--- config.mk ---
export PLATFORM = ihp-sg13g2
export DESIGN_NAME = cal_core_mac_gen_flat
export DESIGN_NICKNAME = d
export VERILOG_FILES = /design/src/rtl/cal_core_mac_gen_if.sv /design/src/rtl/cal_core_mac_gen.sv /design/src/flat_wrapper.sv
export SDC_FILE = /design/constraint.sdc
export NUM_CORES = 1
export LEC_CHECK = 0
export ABC_CLOCK_PERIOD_IN_PS = 2800
export BUFFER_PORTS_ARGS = -buffer_cell sg13g2_buf_2
export CAP_MARGIN = 20
export CORE_MARGIN = 24
export CORE_UTILIZATION = 50
export CTS_BUF_LIST = sg13g2_buf_16
export CTS_CLUSTER_SIZE = 7
export DETAILED_ROUTE_END_ITERATION = 8
export GPL_ROUTABILITY_DRIVEN = 0
export HOLD_SLACK_MARGIN = 0.1
export PLACE_DENSITY = 0.74
export SETUP_SLACK_MARGIN = 0.3
export SLEW_MARGIN = 20
export SYNTH_ARGS = -nofsm -noshare
export SYNTH_HDL_FRONTEND = slang
export SYNTH_SLANG_ARGS = --single-unit
--- constraint.sdc ---
create_clock -name clk -period 2.8 [get_ports clk]
set_clock_uncertainty 0.1 [all_clocks]
set_input_delay 0.42 -clock clk [delete_from_list [all_inputs] [get_ports clk]]
set_output_delay 0.42 -clock clk [all_outputs]
set_load 0.05 [all_outputs]
--- src/rtl/cal_core_mac_gen_if.sv ---
// ============================================================================
// Module : cal_core_mac_gen_if
// Desc   : Stream bundle for cal_core_mac_gen (vinput, M rows, beta, error).
// Rev    : 1.0
// ============================================================================
`default_nettype none
`timescale 1ns/1ps

interface cal_core_mac_gen_if #(
  parameter int A  = 4,
  parameter int VW = 32,
  parameter int MW = 8,
  parameter int BW = 8
) ();
  logic [VW-1:0]   vin_data;
  logic            vin_valid;
  logic            vin_last;
  logic            vin_ready;
  logic [A*MW-1:0] m_data;
  logic            m_valid;
  logic            m_last;
  logic            m_ready;
  logic [A*BW-1:0] beta;
  logic            beta_valid;
  logic            beta_ready;
  logic            frame_err;

  modport master (
    output vin_data, vin_valid, vin_last,
    input  vin_ready,
    output m_data, m_valid, m_last,
    input  m_ready,
    input  beta, beta_valid,
    output beta_ready,
    input  frame_err
  );

  modport slave (
    input  vin_data, vin_valid, vin_last,
    output vin_ready,
    input  m_data, m_valid, m_last,
    output m_ready,
    output beta, beta_valid,
    input  beta_ready,
    output frame_err
  );
endinterface

`default_nettype wire

--- src/rtl/cal_core_mac_gen.sv ---
// ============================================================================
// Module : cal_core_mac_gen
// Desc   : A-lane streaming MAC/beta core with vinput/M alignment FIFOs,
//          tlast cross-check and held beta output. Define CAL_CORE_MAC_SAT_EN
//          to saturate beta lanes instead of wrapping.
// Rev    : 1.0
// ============================================================================
`default_nettype none
`timescale 1ns/1ps

module cal_core_mac_gen #(
  parameter int A     = 4,
  parameter int VW    = 32,
  parameter int MW    = 8,
  parameter int ACCW  = 48,
  parameter int BW    = 8,
  parameter int SHIFT = 0,
  parameter int DEPTH = 16
) (
  input  wire logic       clk,
  input  wire logic       rst_n,
  cal_core_mac_gen_if.slave bus
);

  localparam int AW = $clog2(DEPTH);
  localparam int PW = VW + MW;

  typedef enum logic [1:0] {
    ST_ACC   = 2'd0,
    ST_DRAIN = 2'd1,
    ST_OUT   = 2'd2,
    ST_FLUSH = 2'd3
  } state_t;

  state_t r_state, w_state_nx;

  // vinput FIFO: entry = {last, data}
  logic [VW:0]     r_vmem [DEPTH];
  logic [AW:0]     r_vwp, r_vrp;
  logic            w_v_full, w_v_empty, w_v_push, w_v_pop;
  logic [VW:0]     w_v_head;
  logic [VW-1:0]   w_v_hdata;
  logic            w_v_hlast;

  // M-row FIFO: entry = {last, row}
  logic [A*MW:0]   r_mmem [DEPTH];
  logic [AW:0]     r_mwp, r_mrp;
  logic            w_m_full, w_m_empty, w_m_push, w_m_pop;
  logic [A*MW:0]   w_m_head;
  logic [A*MW-1:0] w_m_hdata;
  logic            w_m_hlast;

  logic                   w_take, w_err, w_load, w_release;
  logic                   r_drain_cnt, r_flush_m;
  logic                   r_p1_valid;
  logic signed [PW-1:0]   w_prod [A];
  logic signed [PW-1:0]   r_prod [A];
  logic signed [ACCW-1:0] r_acc  [A];
  logic [A*BW-1:0]        w_beta_nx, r_beta;
  logic                   r_beta_valid, r_frame_err;

  // Full/empty come from registered pointers only, so a same-cycle pop never frees a slot.
  assign w_v_full  = (r_vwp[AW] != r_vrp[AW]) && (r_vwp[AW-1:0] == r_vrp[AW-1:0]);
  assign w_v_empty = (r_vwp == r_vrp);
  assign w_v_push  = bus.vin_valid & ~w_v_full;
  assign w_v_head  = r_vmem[r_vrp[AW-1:0]];
  assign w_v_hdata = w_v_head[VW-1:0];
  assign w_v_hlast = w_v_head[VW];

  assign w_m_full  = (r_mwp[AW] != r_mrp[AW]) && (r_mwp[AW-1:0] == r_mrp[AW-1:0]);
  assign w_m_empty = (r_mwp == r_mrp);
  assign w_m_push  = bus.m_valid & ~w_m_full;
  assign w_m_head  = r_mmem[r_mrp[AW-1:0]];
  assign w_m_hdata = w_m_head[A*MW-1:0];
  assign w_m_hlast = w_m_head[A*MW];

  always_ff @(posedge clk) begin
    if (w_v_push) r_vmem[r_vwp[AW-1:0]] <= {bus.vin_last, bus.vin_data};
    if (w_m_push) r_mmem[r_mwp[AW-1:0]] <= {bus.m_last, bus.m_data};
  end

  always_ff @(posedge clk or negedge rst_n) begin
    if (!rst_n) begin
      r_vwp <= '0;
      r_vrp <= '0;
      r_mwp <= '0;
      r_mrp <= '0;
    end else begin
      if (w_v_push) r_vwp <= r_vwp + 1'b1;
      if (w_v_pop)  r_vrp <= r_vrp + 1'b1;
      if (w_m_push) r_mwp <= r_mwp + 1'b1;
      if (w_m_pop)  r_mrp <= r_mrp + 1'b1;
    end
  end

  always_ff @(posedge clk or negedge rst_n) begin
    if (!rst_n) r_state <= ST_ACC;
    else        r_state <= w_state_nx;
  end

  always_comb begin
    w_state_nx = r_state;
    w_v_pop    = 1'b0;
    w_m_pop    = 1'b0;
    w_take     = 1'b0;
    w_err      = 1'b0;
    w_load     = 1'b0;
    w_release  = 1'b0;
    case (r_state)
      ST_ACC: begin
        if (!w_v_empty && !w_m_empty) begin
          w_v_pop = 1'b1;
          w_m_pop = 1'b1;
          if (w_v_hlast != w_m_hlast) begin
            w_err      = 1'b1;
            w_state_nx = ST_FLUSH;
          end else begin
            w_take = 1'b1;
            if (w_v_hlast) w_state_nx = ST_DRAIN;
          end
        end
      end
      ST_DRAIN: begin
        if (r_drain_cnt) begin
          w_load     = 1'b1;
          w_state_nx = ST_OUT;
        end
      end
      ST_OUT: begin
        if (r_beta_valid && bus.beta_ready) begin
          w_release  = 1'b1;
          w_state_nx = ST_ACC;
        end
      end
      ST_FLUSH: begin
        // Only the stream that was still mid-frame is drained to its boundary.
        if (r_flush_m) begin
          if (!w_m_empty) begin
            w_m_pop = 1'b1;
            if (w_m_hlast) w_state_nx = ST_ACC;
          end
        end else begin
          if (!w_v_empty) begin
            w_v_pop = 1'b1;
            if (w_v_hlast) w_state_nx = ST_ACC;
          end
        end
      end
      default: w_state_nx = ST_ACC;
    endcase
  end

`ifdef CAL_CORE_MAC_SAT_EN
  localparam logic signed [ACCW-1:0] c_max = {{(ACCW-BW+1){1'b0}}, {(BW-1){1'b1}}};
  localparam logic signed [ACCW-1:0] c_min = {{(ACCW-BW+1){1'b1}}, {(BW-1){1'b0}}};
`endif

  for (genvar a = 0; a < A; a++) begin : g_lane
    logic [MW-1:0] w_m_lane;
    assign w_m_lane  = w_m_hdata[a*MW +: MW];
    assign w_prod[a] = {{MW{w_v_hdata[VW-1]}}, w_v_hdata} * {{VW{w_m_lane[MW-1]}}, w_m_lane};
`ifdef CAL_CORE_MAC_SAT_EN
    logic signed [ACCW-1:0] w_sh;
    assign w_sh = r_acc[a] >>> SHIFT;
    assign w_beta_nx[a*BW +: BW] = (w_sh > c_max) ? c_max[BW-1:0] :
                                   (w_sh < c_min) ? c_min[BW-1:0] : w_sh[BW-1:0];
`else
    assign w_beta_nx[a*BW +: BW] = BW'(r_acc[a] >>> SHIFT);
`endif
  end

  always_ff @(posedge clk or negedge rst_n) begin
    if (!rst_n) begin
      r_p1_valid   <= 1'b0;
      r_drain_cnt  <= 1'b0;
      r_flush_m    <= 1'b0;
      r_frame_err  <= 1'b0;
      r_beta       <= '0;
      r_beta_valid <= 1'b0;
      for (int a = 0; a < A; a++) begin
        r_prod[a] <= '0;
        r_acc[a]  <= '0;
      end
    end else begin
      r_p1_valid  <= w_take;
      r_frame_err <= w_err;
      r_drain_cnt <= (r_state == ST_DRAIN) ? ~r_drain_cnt : 1'b0;
      if (w_err) r_flush_m <= ~w_m_hlast;
      for (int a = 0; a < A; a++) begin
        if (w_take) r_prod[a] <= w_prod[a];
        // A mismatch discards the whole partial frame, including an in-flight product.
        if (w_err || w_release) r_acc[a] <= '0;
        else if (r_p1_valid)    r_acc[a] <= r_acc[a] + ACCW'(r_prod[a]);
      end
      if (w_load) begin
        r_beta       <= w_beta_nx;
        r_beta_valid <= 1'b1;
      end else if (w_release) begin
        r_beta_valid <= 1'b0;
      end
    end
  end

  assign bus.vin_ready  = ~w_v_full;
  assign bus.m_ready    = ~w_m_full;
  assign bus.beta       = r_beta;
  assign bus.beta_valid = r_beta_valid;
  assign bus.frame_err  = r_frame_err;

endmodule

`default_nettype wire

--- src/flat_wrapper.sv ---
// flat-port wrapper written by rule: the top's interface ports become plain ports
module cal_core_mac_gen_flat 
#(
  parameter int A     = 4,
  parameter int VW    = 32,
  parameter int MW    = 8,
  parameter int ACCW  = 48,
  parameter int BW    = 8,
  parameter int SHIFT = 0,
  parameter int DEPTH = 16
)
  (clk, rst_n, bus_vin_data, bus_vin_valid, bus_vin_last, bus_vin_ready, bus_m_data, bus_m_valid, bus_m_last, bus_m_ready, bus_beta, bus_beta_valid, bus_beta_ready, bus_frame_err);
  cal_core_mac_gen_if #(.A(A), .VW(VW), .MW(MW), .BW(BW)) bus_i ();
  input  wire logic clk;
  input  wire logic rst_n;
  input wire logic [$bits(bus_i.vin_data)-1:0] bus_vin_data;
  input wire logic [$bits(bus_i.vin_valid)-1:0] bus_vin_valid;
  input wire logic [$bits(bus_i.vin_last)-1:0] bus_vin_last;
  output wire logic [$bits(bus_i.vin_ready)-1:0] bus_vin_ready;
  input wire logic [$bits(bus_i.m_data)-1:0] bus_m_data;
  input wire logic [$bits(bus_i.m_valid)-1:0] bus_m_valid;
  input wire logic [$bits(bus_i.m_last)-1:0] bus_m_last;
  output wire logic [$bits(bus_i.m_ready)-1:0] bus_m_ready;
  output wire logic [$bits(bus_i.beta)-1:0] bus_beta;
  output wire logic [$bits(bus_i.beta_valid)-1:0] bus_beta_valid;
  input wire logic [$bits(bus_i.beta_ready)-1:0] bus_beta_ready;
  output wire logic [$bits(bus_i.frame_err)-1:0] bus_frame_err;
  assign bus_i.vin_data = bus_vin_data;
  assign bus_i.vin_valid = bus_vin_valid;
  assign bus_i.vin_last = bus_vin_last;
  assign bus_vin_ready = bus_i.vin_ready;
  assign bus_i.m_data = bus_m_data;
  assign bus_i.m_valid = bus_m_valid;
  assign bus_i.m_last = bus_m_last;
  assign bus_m_ready = bus_i.m_ready;
  assign bus_beta = bus_i.beta;
  assign bus_beta_valid = bus_i.beta_valid;
  assign bus_i.beta_ready = bus_beta_ready;
  assign bus_frame_err = bus_i.frame_err;
  cal_core_mac_gen #(.A(A), .VW(VW), .MW(MW), .ACCW(ACCW), .BW(BW), .SHIFT(SHIFT), .DEPTH(DEPTH)) u_core (.clk(clk), .rst_n(rst_n), .bus(bus_i));
endmodule
After elaboration in Yosys (flattened, before gate mapping) --
Memories as Yosys holds them, arrays and structs flattened. Index checks and enable logic that the tools add are counted.
Cells by class: add/subtract/negate cells 8, multiply operators 4, equal/unequal tests 18, muxes and demuxes 43, bitwise gates (word level) 6, reductions and logical operators 11
Operators by type and width (number):
- 2-to-1 mux 48 bit | 8
- adder 48 x 40 -> 48 bit | 4
- multiplier 32 x 8 -> 40 bit | 4
- 2-to-1 mux 1 bit | 22
- adder 5 x 1 -> 5 bit (second input constant) | 4
- 2-to-1 mux 2 bit | 10
- equality test 5 bit | 2
- equality test 4 bit | 2
- one-hot mux 2 bit (4 select lines) | 1
- AND reduction 8 bit | 1
- inequality test 2 x 1 -> 1 bit (second input constant) | 3
- inequality test 3 x 1 -> 1 bit (second input constant) | 2
- inequality test 3 bit (second input constant) | 2
- equality test 2 bit (second input constant) | 2
- logical AND 1 bit | 4
- inverter 1 bit | 4
- one-hot mux 1 bit (2 select lines) | 2
- nonzero test 2 bit | 2
- inequality test 1 bit | 3
- inequality test 3 x 2 -> 1 bit (second input constant) | 1
- bitwise AND 1 bit | 2
- equality test 2 x 1 -> 1 bit (second input constant) | 1
- logical NOT 1 bit | 2
- logical NOT 2 bit | 1
- logical OR 1 bit | 1
Storage, ports and cells: bits in registers 411, memory bits (writable) 1056, input port bits 71, output and inout port bits 36, word-level logic and storage cells 111, memories kept 2
Memories:
- u_core.r_mmem | words 16, width 33, rd ports 1, clocked after Yosys merged registers in 0, write ports 1, RTL line cal_core_mac_gen.sv:46 | logic [A*MW:0] r_mmem [DEPTH];
- u_core.r_vmem | words 16, width 33, rd ports 1, clocked after Yosys merged registers in 0, write ports 1, RTL line cal_core_mac_gen.sv:38 | logic [VW:0] r_vmem [DEPTH];

Depth between registers and ports, before layout --
Gate-level depths: netlist (run 1).
word-level depth 7, mapped depth 22

Least setup slack after synthesis (run 1) --
Ideal clock, no wire load.
path kind register to register, start register u_core.r_mrp[0], end memory u_core.r_mmem[15][23] (netlist name), setup time 122 ps, data arrival time 2472 ps, data required time 2578 ps, slack 106 ps, stages on the path, launching flop included 21, path buffers 11, clock period less this slack 2694 ps, cells stage by stage dfrbpq_1 buf_8 buf_16 buf_16 buf_8 buf_8 buf_4 buf_8 buf_8 xor2_1 nor4_1 nand2b_1 nand2_1 inv_1 nand2_1 nor2_1 buf_2 nand2b_1 buf_2 buf_4 mux2_1
Between the ends: longest elaborated chain between the ends 6
Ends and longest elaborated chain:
- start: declaration | RTL line cal_core_mac_gen.sv:47 | logic [AW:0] r_mwp, r_mrp;
- start signal: assignment | RTL line cal_core_mac_gen.sv:92 | if (w_m_pop) r_mrp <= r_mrp + 1'b1;
- equality test 4 bit | RTL line cal_core_mac_gen.sv:70 | assign w_m_full = (r_mwp[AW] != r_mrp[AW]) && (r_mwp[AW-1:0] == r_mrp[AW-1:0]);
- logical AND 1 bit | RTL line cal_core_mac_gen.sv:70
- inverter 1 bit
- named net bus_m_ready | RTL line flat_wrapper.sv:23 | output wire logic [$bits(bus_i.m_ready)-1:0] bus_m_ready;
- bitwise AND 1 bit | RTL line cal_core_mac_gen.sv:72 | assign w_m_push = bus.m_valid & ~w_m_full;
- 2-to-1 mux 1 bit | RTL line cal_core_mac_gen.sv:79 | if (w_m_push) r_mmem[r_mwp[AW-1:0]] <= {bus.m_last, bus.m_data};
- 2-to-1 mux 1 bit (not written as such) | RTL line cal_core_mac_gen.sv:79
- end: declaration | RTL line cal_core_mac_gen.sv:46
The timed path passes the listed nets, and every way through them passes these cells.

Final worst setup path (run 1) --
start register u_core.r_mrp[0], end register u_core.r_prod[47] (netlist name)
Between the ends: longest elaborated chain between the ends 5, elaborated cells between the ends (all ways) 9, those cells by class 1 x mul; 2 x eq/ne; 3 x mux; 2 x reduce/logical; 1 x memory
Ends and longest elaborated chain:
- parallel branches: the longest is 5 deep, another holds multiplier 32 x 8 -> 40 bit
- end signal: indexed assignment | RTL line cal_core_mac_gen.sv:190 | if (w_take) r_prod[a] <= w_prod[a];
- end: declaration | RTL line cal_core_mac_gen.sv:57 | logic signed [PW-1:0] r_prod [A];
Several ways; the timed one is not identified. A chain may end at the register's enable or synchronous reset.

==> flow_metrics.tcl, run 1 <==
set metrics [dict create \
    finalWirelength_um 145000 \
    cp_max_fo 8 \
    nWellTaps 0 \
    synthTopCellsByArea "dfrbpq_1 51%, mux2_1 18%, mux4_1 8.2%" \
    drc 0 \
    status "finished, violations left" \
    fin_nets 4866 \
    antenna_found_initial 0 \
    cp_slowest_cell "mux4_1" \
    syn_avg_cell_area_sq_um 21.9 \
    finalSetupViolations 0 \
    netlist_area_sq_um 76600 \
    crit_arrival_ns 2.95 \
    worst_pin_slew_ns 0.576 \
    cp_cell_sequence "buf_8, buf_8, mux4_1, nor2_1, or4_1, buf_4, buf_2, nor2b_1, inv_1, o21ai_1, a22oi_1, buf_1, nor4_1, a221oi_1, o21ai_1, nand3_1, xnor2_1, xnor2_1, o21ai_1" \
    dr.pass1.iters 5 \
    critPathMaxStageDelay_ns 0.23 \
    clock-root-buffer "buf_16" \
    track_usage_pct 9.44 \
    grt_pass1_vias 30104 \
    synthSimpleGateAreaFrac_pct 8.08 \
    maxSlewViolCount 0 \
    synth-compound-area-share_pct 4.92 \
    dieArea_sq_um 193000 \
    start_util_pct 50.8 \
    cts_tree "built" \
    rsz0062_at_grt "yes" \
    cts_made_buffers 163 \
    insertion_delay_ns 0.40 \
    hold_viol_final 0 \
    ant_nets 0 \
    layout_min_cycle_time_ns 2.78 \
    crit_start "u_core.r_mrp[0]" \
    antenna-diode-count 0 \
    design.core.area_sq_um 151000 \
    period_share_pct 99.3 \
    endpoint_kind "flop" \
    max_slew_margin_pct 77.0 \
    grt_pass1_wl_um 219000 \
    grt_max_degree 17 \
    drive_gt1_share_pct 13.3 \
    postSynthCellCount 3493 \
    synth_top_area_cell "dfrbpq_1" \
    synth_comb_area_leader "multiplexers" \
    cts_sinks 795 \
    clk_pin_slew_ns 0.02 \
    clockBufferDepth 4 \
    cp_common_cell "o21ai_1" \
    hold_slack_ns 0.151 \
    htree_levels 5 \
    regToRegStartpoint "u_core.r_mrp[0]" \
    min-delay-start "bus_m_data[5]" \
    wl_per_cell_um 30.1 \
    hp-class "in2reg" \
    synth_mux_area_share_pct 26.0 \
    max_cap_viol_count 0 \
    crit_type "reg2reg" \
    fp-row-count 102 \
    port_buffers 82 \
    fp.dieW_um 439 \
    fill_cells 6854 \
    ys_warn_count 1 \
    vias 28862 \
    vias_per_cell 6.00 \
    drv_fanout 1 \
    die_y_um 439 \
    ys_types 42 \
    synth_top_area_share_pct 50.8 \
    crit_path_start_kind "flop" \
    violations "max-fanout violations" \
    area_growth_pct 23.7 \
    synth_xor_area_share_pct 4.28 \
    fmax_ghz 0.360 \
    required_ns 2.97 \
    overflow 0 \
    dp.final_hpwl_um 106000 \
    drt_iter0_markers 1404 \
    ys_seq_area_share_pct 50.8 \
    ys_ff_latch 795 \
    io_pins 107 \
]
## final cells by class
class	count	area (sq um)	area share, %
tie	672	4880	5.15
timing repair buffer	862	9110	9.62
clock buffer	177	8030	8.47
sequential	795	39000	41.1
clock inverter	4	27.2	0.0287
multi-input combinational	2245	33400	35.3
inverter	56	321	0.339
## layout by cell type (no fill, tap or decap), types with 33 or more instances in the layout
cell type | Yosys | final
a21oi_1 | 97 | 89
and2_1 | 35 | 33
buf_16 | 9 | 183
dfrbpq_1 | 795 | 790
buf_4 | 43 | 68
mux2_1 | 751 | 745
mux4_1 | 164 | 164
xor2_1 | 88 | 88
a221oi_1 | 33 | 33
xnor2_1 | 138 | 138
buf_2 | 101 | 198
inv_1 | 51 | 50
nand2b_1 | 59 | 58
buf_1 | 212 | 468
nand3_1 | 68 | 68
nand2_1 | 245 | 230
nor2_1 | 163 | 150
buf_8 | 31 | 92
tiehi | 1 | 672
o21ai_1 | 182 | 182
## sequential cells by signal (all words and copies together), names as in the netlist
| register | flops |
|---|---|
| u_core.r_flush_m | 1 |
| u_core.r_acc | 32 |
| u_core.r_mrp | 5 |
| u_core.r_vmem | 144 |
| u_core.bus.beta | 32 |
| u_core.r_mwp | 5 |
| u_core.bus.beta_valid | 1 |
| u_core.r_p1_valid | 1 |
| u_core.r_vwp | 5 |
| u_core.r_vrp | 5 |
| u_core.r_drain_cnt | 1 |
| u_core.r_prod | 32 |
| u_core.r_mmem | 528 |
| u_core.r_state | 2 |
| u_core.bus.frame_err | 1 |
## worst max-delay path: cells and delay by family, from the launching register on
family | cells | cell delay [ns]
AOI/OAI and AO/OA | 5 | 0.62
xor gates and xnor gates | 2 | 0.24
buffers and inverters | 6 | 0.60
DFF | 1 | 0.20
muxes | 1 | 0.23
and+or+nand+nor | 5 | 0.67
## timing repair
action,CTS,global route
resized for setup,106,65
setup endpoints to repair,29,130
pin swaps,74,68
setup buffers,65,31
hold buffers,28,2
endpoints found under the hold margin,61,4
## final timing paths
check | endpoint | slack, ns | cells after the start
hold reg to reg | u_core.bus.beta[22] | 0.18 | 2
setup reg to reg | u_core.r_prod[47] | 0.02 | 19
max in group asynchronous | u_core.r_vrp[3] | 1.77 | 4
hold / removal | u_core.r_mmem[5][5] | 0.15 | 2
min in group asynchronous | u_core.r_acc[151] | 0.30 | 2
setup / recovery | u_core.r_prod[47] | 0.02 | 19
## stage by stage
step | util, % | std cells | cell area (sq um) | setup TNS, ns | setup WS, ns
after floorplan | - | 4164 | 81700 | 0 | 0.208
after global placement | 56.1 | 4504 | 84600 | -0.0662 | -0.0486
after detailed placement | 56.1 | 4504 | 84600 | -0.193 | -0.0902
after CTS | 62.5 | 4778 | 94200 | 0 | 0.103
after global routing | 62.8 | 4811 | 94800 | -0.475 | -0.134
final | 62.8 | 4811 | 94800 | 0 | 0.0202
## synthesized netlist by cell type (all sizes together)
cell      n
a21o     33
and2     35
xnor2   138
mux2    752
a21oi   104
tiehi     1
dfrbpq  795
or4      11
nor3     36
o21ai   182
nand2b   60
or3      18
and4      8
mux4    164
inv      56
nand3    68
nor4     14
a22oi    22
nor2    168
nand2   246
and3     15
xor2     88
or2      16
buf     396
a221oi   33
nor2b    22
nand4     9
nand3b    3
## layer usage
layer / up-vias / GRT usage, % / routed length, um
Metal3: 591 / 15.3 / 63300
Metal4: 13 / 0.162 / 4250
Metal5: - / 0 / 90
Metal1: 15055 / - / -
Metal2: 13203 / 23.1 / 77200
## cells by family (layout without fill, tap and decap cells)
kind of cell,Yosys count,after routing
other cells,1,672
simple gates,729,729
xor+xnor,226,226
compound gates,374,374
buf+inv,452,1099
mux,916,916
flops,795,795
Power of run 1 is not shown: default switching activity piles up to over one toggle a cycle in this logic, so the estimate is an artifact.
==> run 2, diff against run 1 <==
- BUFFER_PORTS_ARGS: -buffer_cell sg13g2_buf_2 -> -buffer_cell sg13g2_buf_4
==> flow_metrics.tcl, run 2 (same netlist as run 1, synthesis figures left out) <==
set metrics [dict create \
    die_y_um 439 \
    cp.buffers_inverters 5 \
    timing.final.ws_setup_ns -0.0312 \
    dieArea_sq_um 193000 \
    fmax_ghz 0.353 \
    antenna-diode-count 0 \
    required_ns 2.98 \
    io_pins 107 \
    track_usage_pct 9.63 \
    crit_arrival_ns 3.01 \
    nWellTaps 0 \
    cts_tree "built" \
    vias 29065 \
    area_growth_pct 24.5 \
    dr.pass1.iters 5 \
    fin_cells 4838 \
    endpoint_kind "flop" \
    rsz0062_at_grt "yes" \
    design.core.area_sq_um 151000 \
    drv_fanout 1 \
    cp_cell_sequence "buf_8, mux2_1, nor2_2, or3_1, o21ai_1, buf_8, buf_16, o21ai_1, xnor2_1, xnor2_1, nand2b_2, buf_2, a21oi_1, nand3b_1, xnor2_1, buf_2, or4_1, nand3_1" \
    max_slew_margin_pct 79.0 \
    critPathMaxStageDelay_ns 0.27 \
    insertion_delay_ns 0.41 \
    fp-row-count 102 \
    vias_per_cell 6.01 \
    antenna_found_initial 1 \
    crit_type "reg2reg" \
    grt_pass1_wl_um 223000 \
    cts_sinks 795 \
    cp_slowest_cell "dfrbpq_2" \
    dp.final_hpwl_um 106000 \
    placed_cells 4478 \
    worst_pin_slew_ns 0.527 \
    port_buffers 82 \
    violations "max-fanout violations, negative setup slack" \
    drive_gt1_share_pct 13.6 \
    grt_pass1_vias 30664 \
    wl_per_cell_um 30.5 \
    max_cap_viol_count 0 \
    hp-class "reg2reg" \
    status "finished, violations left" \
    layout_min_cycle_time_ns 2.83 \
    crit_path_start_kind "flop" \
    cp_common_cell "xnor2_1" \
    mostFrequentLayoutCells "792 x dfrbpq_1, 745 x mux2_1, 672 x tiehi" \
    drc 0 \
    ant_nets 0 \
    fin_nets 4893 \
    largest_register_ffs 528 \
    overflow 0 \
    grt_max_degree 17 \
    start_util_pct 50.8 \
    clockBufferDepth 4 \
    finalWirelength_um 147000 \
    clock-root-buffer "buf_16" \
    fp.dieW_um 439 \
    period_share_pct 101 \
    clk_pin_slew_ns 0.02 \
    hold_viol_final 0 \
    cp_top_family "simple AND/OR/NAND/NOR gates" \
    maxSlewViolCount 0 \
    htree_levels 5 \
    fill_cells 6781 \
    cts_made_buffers 163 \
    drt_iter0_markers 1447 \
    cp_max_fo 8 \
    layout_commonest_cell "dfrbpq_1" \
    finalSetupViolations 2 \
]
==> run 2: final timing paths <==
check	from	to	slack (ns)	cells past startpoint
worst min register to register	u_core.r_vwp[4]	u_core.r_vwp[4]	0.18	1
worst max-delay path	u_core.r_vrp[0]	u_core.r_prod[127]	-0.03	18
worst min-delay path	u_core.r_vwp[4]	u_core.r_vwp[4]	0.18	1
max in group asynchronous	rst_n	u_core.r_vwp[3]	1.37	5
worst max register to register	u_core.r_vrp[0]	u_core.r_prod[127]	-0.03	18
min in group asynchronous	rst_n	u_core.bus.beta[4]	0.53	2
==> run 2: final cells by class <==
class	count	area (sq um)	area share (%)
clock buffer	177	8030	8.41
clock inverter	4	27.2	0.0285
inverter	56	328	0.344
multi-input combinational	2245	33600	35.2
sequential	795	39000	40.8
tie	672	4880	5.11
timing repair buffer	889	9620	10.1
==> run 2: metal layers <==
layer	share of wire [%]	GRT usage, %	vias up	wire [um]
Metal5	0.073	0	-	108
Metal1	-	-	15079	-
Metal3	44	15.8	654	65300
Metal2	52	23.1	13318	77100
Metal4	3.4	0.296	14	4970
==> run 2: metrics by stage <==
step           util [%]  worst slack, ns  hold slack [ns]  instance area [sq um]  TNS, ns
3_3_place_gp       55.9          -0.0769            0.175                  84400    -1.32
2_1_floorplan         -            0.208            0.154                  81700        0
4_1_cts            62.6         0.000787            0.110                  94500        0
3_5_place_dp       55.9           -0.137            0.178                  84400    -4.47
6_report           63.3          -0.0312            0.184                  95400  -0.0331
5_1_grt            63.3           -0.217            0.128                  95400    -1.75
==> run 2: timing repair <==
item | in CTS | in global routing
setup buffers | 83 | 56
endpoints found under the hold margin | 81 | 0
gates resized for setup | 138 | 83
hold buffers | 40 | 0
cloned | 0 | 0
endpoints found under the setup margin | 441 | 463
pin swaps | 92 | 97
==> run 2: worst register-to-register path, delay by kind of cell, from the launching register on <==
kind | cells | stage delay (ns)
muxes | 1 | 0.19
xor gates and xnor gates | 3 | 0.52
AOI/OAI and AO/OA | 3 | 0.38
and+or+nand+nor | 6 | 0.72
buffers and inverters | 5 | 0.53
DFF | 1 | 0.27
Power of run 2 is left out for the same reason.
